## config.mk

```make
export PLATFORM = ihp-sg13g2
export DESIGN_NAME = uart_rx
export DESIGN_NICKNAME = d
export VERILOG_FILES = /design/src/rtl/uart_rx.sv
export SDC_FILE = /design/constraint.sdc
export NUM_CORES = 1
export LEC_CHECK = 0
export BUFFER_PORTS_ARGS = -buffer_cell sg13g2_buf_2
export CAP_MARGIN = 20
export CORE_ASPECT_RATIO = 1.1
export CORE_MARGIN = 22
export CORE_UTILIZATION = 58
export DETAILED_ROUTE_END_ITERATION = 8
export GPL_TIMING_DRIVEN = 0
export PLACE_DENSITY = 0.8
export SLEW_MARGIN = 15
export SYNTH_ARGS = -nofsm -noshare
export SYNTH_HDL_FRONTEND = slang
export SYNTH_SLANG_ARGS = --single-unit
```

## constraint.sdc

```tcl
create_clock -name i_clk -period 1.8 [get_ports i_clk]
set_input_delay 0.36 -clock i_clk [delete_from_list [all_inputs] [get_ports i_clk]]
set_output_delay 0.36 -clock i_clk [all_outputs]
set_load 0.005 [all_outputs]
```

## src/rtl/uart_rx.sv

```systemverilog
// 8N1 UART receiver with 16x oversampling, an input synchronizer and frame-error detection.
// Completed bytes are signalled with a one-cycle o_rx_done pulse; bad stop bits pulse o_frame_err.
module uart_rx #(
    parameter int DBIT    = 8,
    parameter int SB_TICK = 16,
    parameter int DVSR    = 163,
    parameter int DVSR_W  = 8
) (
    input  logic            i_clk,
    input  logic            i_reset,
    input  logic            i_rx,
    output logic [DBIT-1:0] o_data,
    output logic            o_rx_done,
    output logic            o_frame_err
);

    localparam int NW = (DBIT > 1) ? $clog2(DBIT) : 1;

    localparam logic [2:0] IDLE  = 3'd0;
    localparam logic [2:0] START = 3'd1;
    localparam logic [2:0] DATA  = 3'd2;
    localparam logic [2:0] STOP  = 3'd3;
    localparam logic [2:0] BREAK = 3'd4;

    logic              rx_meta;
    logic              rx_s;
    logic [DVSR_W-1:0] tick_cnt;
    logic              tick;
    logic [2:0]        state;
    logic [3:0]        s;
    logic [NW-1:0]     n;
    logic [DBIT-1:0]   b;

    always_ff @(posedge i_clk or negedge i_reset) begin
        if (!i_reset) begin
            rx_meta <= 1'b1;
            rx_s    <= 1'b1;
        end else begin
            rx_meta <= i_rx;
            rx_s    <= rx_meta;
        end
    end

    // Free-running so the sampling phase only depends on when the start edge lands.
    always_ff @(posedge i_clk or negedge i_reset) begin
        if (!i_reset) begin
            tick_cnt <= '0;
        end else if (tick) begin
            tick_cnt <= '0;
        end else begin
            tick_cnt <= tick_cnt + 1'b1;
        end
    end

    assign tick = (tick_cnt == DVSR_W'(DVSR - 1));

    always_ff @(posedge i_clk or negedge i_reset) begin
        if (!i_reset) begin
            state       <= IDLE;
            s           <= '0;
            n           <= '0;
            b           <= '0;
            o_data      <= '0;
            o_rx_done   <= 1'b0;
            o_frame_err <= 1'b0;
        end else begin
            o_rx_done   <= 1'b0;
            o_frame_err <= 1'b0;
            case (state)
                IDLE: begin
                    if (!rx_s) begin
                        state <= START;
                        s     <= '0;
                    end
                end
                // A start bit that is gone by its midpoint is a glitch, not a frame.
                START: begin
                    if (tick) begin
                        if (s == 4'd7) begin
                            if (!rx_s) begin
                                state <= DATA;
                                s     <= '0;
                                n     <= '0;
                            end else begin
                                state <= IDLE;
                            end
                        end else begin
                            s <= s + 1'b1;
                        end
                    end
                end
                DATA: begin
                    if (tick) begin
                        if (s == 4'd15) begin
                            b <= {rx_s, b[DBIT-1:1]};
                            s <= '0;
                            if (n == NW'(DBIT - 1)) begin
                                state <= STOP;
                            end else begin
                                n <= n + 1'b1;
                            end
                        end else begin
                            s <= s + 1'b1;
                        end
                    end
                end
                STOP: begin
                    if (tick) begin
                        if (s == 4'(SB_TICK - 1)) begin
                            if (rx_s) begin
                                o_data    <= b;
                                o_rx_done <= 1'b1;
                                state     <= IDLE;
                            end else begin
                                o_frame_err <= 1'b1;
                                state       <= BREAK;
                            end
                        end else begin
                            s <= s + 1'b1;
                        end
                    end
                end
                // Hold here until the line returns high so a stuck-low line yields one error only.
                BREAK: begin
                    if (rx_s) begin
                        state <= IDLE;
                    end
                end
                default: state <= IDLE;
            endcase
        end
    end

endmodule

```

* After elaboration in Yosys (flattened, before gate mapping) *
Index checks and enable logic that the tools add are counted.

storage, ports and cells
  register bits after elaboration = 38
  word-level logic and storage cells = 77
  bits of input ports = 3
  output and inout port bits = 10

cells by class
  reduce and logical (&&, ||, !) cells = 8
  mux-type cells = 36
  $add $sub $neg = 3
  eq/ne operators = 20

operators by type and width
  cell                   count
  $mux W3                16
  $mux W4                7
  $ne A2 B2 Y1 const B   12
  $pmux W4 S4            1
  $pmux W3 S5            1
  $reduce_and A9 Y1      1
  $add A8 B1 Y8 const B  1
  $eq A8 B8 Y1 const B   1
  $mux W1                8
  $mux W8                1
  $reduce_and A7 Y1      1
  $eq A3 B2 Y1 const B   2
  $eq A3 B3 Y1 const B   2
  $pmux W3 S2            1
  $reduce_and A5 Y1      1
  $add A4 B1 Y4 const B  1
  $eq A4 B3 Y1 const B   1
  $eq A4 B4 Y1 const B   1
  $reduce_and A4 Y1      1
  $reduce_bool A4 Y1     1
  $add A3 B1 Y3 const B  1
  $eq A3 B1 Y1 const B   1
  $logic_not A3 Y1       1
  $reduce_and A3 Y1      1
  2 further kinds        2

* Depth between registers and ports, before layout *
Gate-level depths: netlist (run 1).

  depth in word-level cells = 5
  depth in mapped cells = 7
  gate-level depth less buffers = 5

* Least setup slack after synthesis (run 1) *
OpenSTA, ideal clock, no wires.

  path kind = flip-flop to flip-flop
  from = register tick_cnt[5]
  to = register o_data[0]
  stages on the path, launching flop included = 6
  data required time = 1.678 ns
  clock period less this slack = 1.310 ns
  arrival time = 1.188 ns
  setup time = 0.122 ns
  path slack = 0.490 ns
  path buffers = 0
  cell sequence = dfrbpq_1 -> nor2b_2 -> and4_1 -> nand2_2 -> nor4_2 -> mux2_1

on the way
  word-level cells in the longest chain between the ends = 2

RTL lines
  what                         line  RTL
  start, declared              27    logic [DVSR_W-1:0] tick_cnt;
  start signal, assigned       51    tick_cnt <= tick_cnt + 1'b1;
  $eq A8 B8 Y1                 55    assign tick = (tick_cnt == DVSR_W'(DVSR - 1));
  $reduce_and A4 Y1 (no line)  -
  end signal, assigned         63    o_data <= '0;
  end signal, assigned         111   o_data <= b;
  end, declared                12    output logic [DBIT-1:0] o_data,

No other way between the ends.
A chain may end at the register's enable or synchronous reset.

* Final worst setup path (run 1) *
  from = register tick_cnt[1]
  to = register o_data[2]

Same word-level chain as after synthesis.

==> impl_metrics.json, run 1 <==
{
  "crit_path_end_kind": "register",
  "max_stage_delay_ns": 0.46,
  "p_leak_nw": 137,
  "routed_wirelength_um": 4730,
  "worstSetupPathType": "reg -> reg",
  "final_cell_mix": "38 x dfrbpq_1, 16 x buf_1, 16 x mux2_1, 14 x nor2_1, 12 x buf_2",
  "initial_core_util_pct": 59.7,
  "rows": 20,
  "tns_ns": 0,
  "io_buffers": 12,
  "wl_metal3_um": 2020,
  "final.setup.worst_slack_ns": 0.162,
  "cts_max_level": 3,
  "drive_gt1_share_pct": 12.4,
  "drv_fanout": 0,
  "wl_per_cell_um": 24.5,
  "setup_violations": 0,
  "multi_input_area_mm2": 0.00125,
  "grt_pass1_vias": 1271,
  "finalCritPeriodShare_pct": 91.0,
  "hpwl_um": 3620,
  "p_per_area_mw_per_mm2": 439,
  "fill_cells": 232,
  "cts.clk_slew.worst_paths_ns": 0.04,
  "cts_buffers": 9,
  "wl_metal4_um": 267,
  "nets": 196,
  "ys_ff_latch": 38,
  "grt_max_degree": 9,
  "maxSlewViolCount": 0,
  "ir_drop_v": 0.00220,
  "taps": 0,
  "viasPerCell": 6.70,
  "metal2_length_um": 2450,
  "cts_hold_buf": 0,
  "drc": 0,
  "gr-total-overflow": 0,
  "grt_pass1_wl_um": 7750,
  "syn_area_mm2": 0.00316,
  "slew_headroom_pct": 79.3,
  "fp.dieH_um": 121,
  "ant_nets": 0,
  "cts_resized": 0,
  "place_congestion": 0.468,
  "yosysUniqueCellTypes": 27,
  "vias": 1293,
  "synth-seq-area-share_pct": 58.9,
  "core_area_mm2": 0.00530,
  "grt_usage_pct": 5.22,
  "crit_required_ns": 1.90,
  "syn_inst": 159,
  "cts_root_buf": "buf_4",
  "period_needed_ns": 1.64,
  "fin_skew_ns": 0.00499,
  "finalHoldViolCount": 0,
  "antenna_found_initial": 0,
  "crit_chain": "nor2b_1 > and4_1 > nand2_2 > buf_1 > nor4_2 > mux2_1",
  "ff2ff_setup_slack_ns": 0.16,
  "die_area_mm2": 0.0139,
  "max_freq_mhz": 610,
  "postCtsSetupRepairBufs": 0,
  "hold_class": "reg -> reg",
  "postLayoutCoreUtil_pct": 65.9,
  "worst_setup_path_start_kind": "register",
  "initialDrtViolationCount": 85,
  "maxCapViolations": 0,
  "seq_area_mm2": 0.00186,
  "io_pins": 13,
  "final_common_cell": "dfrbpq_1",
  "diodes": 0,
  "syn2layout_area_growth_pct": 10.4,
  "cp.arrival_ns": 1.74,
  "synth_fp_nets": 162,
  "cts_sinks": 38,
  "die_w_um": 114,
  "cp_max_fo": 8,
  "drt_first_pass_iters": 4,
  "tightest_slew_ns": 0.518,
  "ys_warn_count": 1,
  "rsz0062_at_grt": "no",
  "critical-path-slowest-cell": "nor4_2",
  "status": "completed",
  "tritoncts": "done",
  "cts.path.max_buffers": 2,
  "place_ws_ns": 0.168,
  "synth_area_per_cell_um2": 19.9,
  "clk_latency_ns": 0.22
}
## per-stage QoR
| stage | cells | hold slack [ns] | power [mW] | cell area [µm²] |
|---|---|---|---|---|
| detailed placement | 182 | 0.188 | 1.18 | 3350 |
| global placement | 171 | 0.185 | 1.18 | 3270 |
| CTS | 193 | 0.199 | 1.54 | 3490 |
| global route | 193 | 0.203 | 1.57 | 3490 |
| finish | 193 | 0.199 | 1.53 | 3490 |
| floorplan | 159 | 0.184 | 1.16 | 3160 |
## state kept, by name, indices dropped and copies added (netlist names)
register	count
b	8
o_data	8
tick_cnt	8
s	4
n	3
state	3
o_frame_err	1
o_rx_done	1
rx_meta	1
rx_s	1
## report_power, final
group | internal [mW] | switching, mW | total, mW
logic | 0.0109 | 0.0243 | 0.0351
registers | 1.13 | 0.00183 | 1.13
clock network | 0.186 | 0.178 | 0.364
total | 1.33 | 0.204 | 1.53
## per-layer routing
metal	up-vias	share of wire, %	GRT usage [%]
Metal1	660	-	-
Metal2	574	52	14.3
Metal3	59	43	7.48
Metal4	0	5.6	0
Metal5	-	0	0
## path summary, 6_finish.rpt
check                            startpoint           to  cells after the start
worst max-delay path            tick_cnt[1]    o_data[2]                      6
worst min-delay path                rx_meta         rx_s                      0
worst max register to register  tick_cnt[1]    o_data[2]                      6
worst min register to register      rx_meta         rx_s                      0
max in group asynchronous           i_reset    o_data[0]                      3
min in group asynchronous           i_reset  tick_cnt[0]                      2
## Yosys cell counts
cell	instances	area (µm²)
dfrbpq_1	38	1860
mux2_1	16	290
nor2_1	14	102
nand3_1	10	90.7
o21ai_1	9	81.6
nand2_1	8	58.1
nand4_1	8	87.1
nor2b_1	8	72.6
a21oi_1	6	54.4
buf_1	5	36.3
xnor2_1	5	72.6
and2_1	3	27.2
inv_1	3	16.3
nand2b_1	3	27.2
nand3b_1	3	38.1
nor3_1	3	27.2
a22oi_1	2	21.7
and3_1	2	25.4
and4_1	2	29.0
nor4_1	2	21.8
or2_1	2	18.1
xor2_1	2	29.0
a21o_1	1	12.7
a221oi_1	1	14.5
nand2_2	1	10.9
nor2b_2	1	12.7
nor4_2	1	21.8
## critical path: cells and delay by family (launching register included)
kind                   cells  cell delay, ns
buffers and inverters      1            0.16
DFF                        1            0.22
muxes                      1            0.27
and+or+nand+nor            4            0.87
## area by class of cell
cell class                 count  share of cell area (%)
buffer                         5                    1.04
clock buffer                   9                    3.74
clock inverter                 2                   0.312
inverter                       3                   0.468
multi-input combinational    113                    35.7
sequential                    38                    53.3
timing repair buffer          23                    5.41
## logic make-up (layout without fill, tap and decap cells)
logic type,count (synthesis),in the layout,synth area share [%]
AOI/OAI and AO/OA,19,19,5.85
xor gates and xnor gates,7,7,3.21
buffers and inverters,8,42,1.66
DFF,38,38,58.9
muxes,16,16,9.19
and+or+nand+nor,71,71,21.2
No activity file was read; power rests on OpenSTA's default activity.
==> run 2, diff against run 1 <==
--- a/config.mk
+++ b/config.mk
@@ -13,6 +13,7 @@
 export DETAILED_ROUTE_END_ITERATION = 8
 export GPL_TIMING_DRIVEN = 0
 export PLACE_DENSITY = 0.8
+export RECOVER_POWER = 25
 export SLEW_MARGIN = 15
 export SYNTH_ARGS = -nofsm -noshare
 export SYNTH_HDL_FRONTEND = slang
==> impl_metrics.json, run 2 (synthesis gave the netlist of run 1 again) <==
{
  "cp_max_fo": 8,
  "tns_ns": 0,
  "final_cell_mix": "38 x dfrbpq_1, 17 x buf_1, 16 x mux2_1, 14 x nor2_1, 11 x buf_2",
  "setup_violations": 0,
  "drt_first_pass_iters": 4,
  "max_freq_mhz": 610,
  "tightest_slew_ns": 0.518,
  "diodes": 0,
  "cts_max_level": 3,
  "total_power_mw": 1.53,
  "rows": 20,
  "final_common_cell": "dfrbpq_1",
  "cts_buffers": 9,
  "drive_gt1_share_pct": 11.9,
  "cts_sinks": 38,
  "grt_pass1_wl_um": 7750,
  "initial_core_util_pct": 59.7,
  "die_w_um": 114,
  "worstSetupPathType": "reg -> reg",
  "wl_metal3_um": 2020,
  "fp.dieH_um": 121,
  "crit_required_ns": 1.90,
  "cp.arrival_ns": 1.74,
  "postLayoutCoreUtil_pct": 65.9,
  "grt_pass1_vias": 1271,
  "hpwl_um": 3620,
  "taps": 0,
  "cts_root_buf": "buf_4",
  "critical-path-slowest-cell": "nor4_2",
  "whs_ns": 0.199,
  "vias": 1293,
  "p_leak_nw": 137,
  "routed_wirelength_um": 4730,
  "ff2ff_setup_slack_ns": 0.16,
  "tritoncts": "done",
  "final_cell_count_no_fill": 193,
  "fin_skew_ns": 0.00499,
  "cts_resized": 0,
  "wl_metal4_um": 267,
  "core_area_mm2": 0.00530,
  "cts.clk_slew.worst_paths_ns": 0.04,
  "slew_headroom_pct": 79.3,
  "p_per_area_mw_per_mm2": 439,
  "postCtsSetupRepairBufs": 0,
  "place_ws_ns": 0.168,
  "viasPerCell": 6.70,
  "crit_path_end_kind": "register",
  "io_pins": 13,
  "place_area_mm2": 0.00335,
  "finalCritPeriodShare_pct": 91.0,
  "dp_cells": 182,
  "syn2layout_area_growth_pct": 10.4,
  "fin_area_mm2": 0.00349,
  "metal2_length_um": 2450,
  "initialDrtViolationCount": 85,
  "period_needed_ns": 1.64,
  "grt_usage_pct": 5.22,
  "final.setup.worst_slack_ns": 0.162,
  "maxCapViolations": 0,
  "max_stage_delay_ns": 0.46,
  "cts_hold_buf": 0,
  "hold_class": "reg -> reg",
  "clk_latency_ns": 0.22,
  "ir_drop_v": 0.00220,
  "crit_chain": "nor2b_1 > and4_1 > nand2_2 > buf_1 > nor4_2 > mux2_1",
  "wl_per_cell_um": 24.5,
  "rsz0062_at_grt": "no",
  "drv_fanout": 0,
  "ant_nets": 0,
  "nets": 196,
  "grt_max_degree": 9,
  "antenna_found_initial": 0,
  "top_regs": "b x8, o_data x8, tick_cnt x8",
  "io_buffers": 12,
  "maxSlewViolCount": 0,
  "die_area_mm2": 0.0139,
  "worst_setup_path_start_kind": "register",
  "place_congestion": 0.468,
  "finalHoldViolCount": 0,
  "gr-total-overflow": 0,
  "status": "completed",
  "cts.path.max_buffers": 2,
  "drc": 0
}
run 2: area by class of cell:
cell class                 instances  area, µm²
inverter                           3       16.3
multi-input combinational        113       1250
sequential                        38       1860
timing repair buffer              23        187
clock buffer                       9        131
clock inverter                     2       10.9
fill                             233       1810
buffer                             5       36.3
run 2: critical path, delay by kind of cell, from the launching register on:
family | cells | cell delay, ns
mux | 1 | 0.27
buf+inv | 1 | 0.16
simple gates | 4 | 0.87
flops | 1 | 0.22
run 2: final timing paths:
| check | start | to | cells past startpoint |
|---|---|---|---|
| setup / recovery | tick_cnt[1] | o_data[2] | 6 |
| hold / removal | rx_meta | rx_s | 0 |
| setup reg to reg | tick_cnt[1] | o_data[2] | 6 |
| hold reg to reg | rx_meta | rx_s | 0 |
| max in group asynchronous | i_reset | o_data[0] | 3 |
| min in group asynchronous | i_reset | tick_cnt[0] | 2 |
run 2: where the power goes:
| part | switching (mW) | internal, mW | total (mW) |
|---|---|---|---|
| clock network | 0.178 | 0.186 | 0.364 |
| registers | 0.00183 | 1.13 | 1.13 |
| logic | 0.0243 | 0.0106 | 0.0349 |
run 2: metal layers:
layer / global-route usage [%] / up-vias / part of all wire [%]
Metal5: 0 / - / 0
Metal4: 0 / 0 / 5.6
Metal3: 7.48 / 59 / 43
Metal2: 14.3 / 574 / 52
Metal1: - / 660 / -
==> run 3, diff against run 2 <==
--- a/config.mk
+++ b/config.mk
@@ -9,10 +9,9 @@
 export CAP_MARGIN = 20
 export CORE_ASPECT_RATIO = 1.1
 export CORE_MARGIN = 22
-export CORE_UTILIZATION = 58
+export CORE_UTILIZATION = 45
 export DETAILED_ROUTE_END_ITERATION = 8
 export GPL_TIMING_DRIVEN = 0
-export PLACE_DENSITY = 0.8
 export RECOVER_POWER = 25
 export SLEW_MARGIN = 15
 export SYNTH_ARGS = -nofsm -noshare
==> constraint.sdc (replaced) <==
create_clock -name i_clk -period 1.6 [get_ports i_clk]
set_input_delay 0.32 -clock i_clk [delete_from_list [all_inputs] [get_ports i_clk]]
set_output_delay 0.32 -clock i_clk [all_outputs]
set_load 0.005 [all_outputs]
==> impl_metrics.json, run 3 (synthesis gave the netlist of run 1 again) <==
{
  "p_sw_mw": 0.239,
  "multi_input_area_mm2": 0.00125,
  "worst_setup_path_start_kind": "register",
  "grt_usage_pct": 4.27,
  "max_freq_mhz": 697,
  "seq_area_mm2": 0.00186,
  "nets": 198,
  "crit_required_ns": 1.70,
  "critical-path-slowest-cell": "dfrbpq_1",
  "vias": 1259,
  "worstSetupPathType": "reg -> reg",
  "syn2layout_area_growth_pct": 11.5,
  "routed_wirelength_um": 4580,
  "cts_hold_buf": 0,
  "metal2_length_um": 2490,
  "p_sw_share_pct": 13.8,
  "wl_per_cell_um": 23.5,
  "tightest_slew_ns": 0.289,
  "dp_cells": 183,
  "io_buffers": 12,
  "drt_first_pass_iters": 4,
  "fill_cells": 384,
  "fp.dieH_um": 132,
  "cp.arrival_ns": 1.54,
  "final.setup.worst_slack_ns": 0.166,
  "rsz0062_at_grt": "no",
  "grt_max_degree": 9,
  "status": "completed",
  "io_pins": 13,
  "taps": 0,
  "cts_root_buf": "buf_4",
  "slew_headroom_pct": 88.5,
  "initialDrtViolationCount": 47,
  "crit_chain": "nor2b_2 > and4_1 > buf_1 > buf_2 > nand4_1 > buf_1 > buf_2 > mux2_1",
  "power_frac_comb_pct": 2.3,
  "final_common_cell": "dfrbpq_1",
  "clock_power_share_pct": 24.2,
  "cp_max_fo": 8,
  "drv_fanout": 0,
  "maxCapViolations": 0,
  "wl_metal3_um": 2020,
  "grt_pass1_wl_um": 7760,
  "diodes": 0,
  "crit_path_end_kind": "register",
  "setup_violations": 0,
  "cts.path.max_buffers": 2,
  "path_buf_inv": 4,
  "initial_core_util_pct": 45.6,
  "ant_nets": 0,
  "p_int_mw": 1.49,
  "hpwl_um": 3440,
  "rows": 23,
  "place_ws_ns": -0.0482,
  "max_stage_delay_ns": 0.22,
  "maxSlewViolCount": 0,
  "cts_buffers": 9,
  "clk_latency_ns": 0.22,
  "p_per_area_mw_per_mm2": 492,
  "ir_drop_v": 0.00279,
  "die_area_mm2": 0.0163,
  "viasPerCell": 6.46,
  "cts_max_level": 3,
  "p_leak_nw": 232,
  "gr-total-overflow": 0,
  "core_area_mm2": 0.00693,
  "cts_sinks": 38,
  "top_regs": "b x8, o_data x8, tick_cnt x8",
  "final_cell_count_no_fill": 195,
  "p_seq_share_pct": 73.5,
  "drive_gt1_share_pct": 13.3,
  "finalHoldViolCount": 0,
  "finalCritPeriodShare_pct": 89.6,
  "cts.clk_slew.worst_paths_ns": 0.04,
  "tritoncts": "done",
  "antenna_found_initial": 0,
  "final_cell_mix": "38 x dfrbpq_1, 16 x buf_1, 16 x mux2_1, 14 x nor2_1, 13 x buf_2",
  "wl_metal4_um": 65,
  "drc": 0,
  "postLayoutCoreUtil_pct": 50.9,
  "place_congestion": 0.491,
  "grt_pass1_vias": 1349,
  "die_w_um": 124,
  "hold_class": "reg -> reg",
  "critPathTopFamily": "buffers and inverters",
  "period_needed_ns": 1.43,
  "fin_skew_ns": 0.00658
}
## run 3: cell types whose count changed in the layout (fill, tap and decap cells not counted), sizes merged
cell and delta:
buf +2
## run 3: worst paths after layout
kind                                   from   end  slack, ns  cells after the start
worst max register to register  tick_cnt[5]  b[6]       0.17                      8
worst max-delay path            tick_cnt[5]  b[6]       0.17                      8
min in group asynchronous           i_reset  s[1]       0.40                      2
worst min register to register      rx_meta  rx_s       0.20                      0
max in group asynchronous           i_reset  n[0]       0.84                      3
worst min-delay path                rx_meta  rx_s       0.20                      0
## run 3: metal layers
metal	track usage, %	share of wire (%)	vias up
Metal1	-	-	664
Metal2	10.8	54	579
Metal3	6.76	44	16
Metal4	0	1.4	0
Metal5	0	0	-
## run 3: cell type report
class / instances / share of cell area (%)
Sequential cell: 38 / 52.8
Multi-Input combinational cell: 113 / 35.4
Inverter: 3 / 0.463
Timing Repair Buffer: 25 / 6.28
Buffer: 5 / 1.03
Clock buffer: 9 / 3.71
Clock inverter: 2 / 0.309
## run 3: repair_timing
| action | in CTS | in global routing |
|---|---|---|
| endpoints found under the setup margin | 8 | 7 |
| resized for setup | 0 | 2 |
| setup buffers | 1 | 0 |
| pin swaps | 1 | 0 |
| endpoints found under the hold margin | 0 | 0 |
## run 3: power by group through the flow
| stage | sequential, mW | combinational, mW | clock, mW |
|---|---|---|---|
| detailed placement | 1.29 | 0.0400 | 0 |
| global route | 1.27 | 0.0445 | 0.471 |
| CTS | 1.27 | 0.0402 | 0.436 |
| finish | 1.27 | 0.0397 | 0.419 |
| global placement | 1.29 | 0.0341 | 0 |
| floorplan | 1.29 | 0.0180 | 0 |
## run 3: stage by stage
stage,TNS (ns),hold WS [ns],power [mW],instance area [µm²]
after detailed placement,-0.351,0.188,1.33,3360
after global placement,0,0.184,1.32,3270
final,0,0.198,1.73,3520
after global routing,0,0.186,1.79,3520
after CTS,0,0.196,1.75,3520
after floorplan,0,0.184,1.31,3160
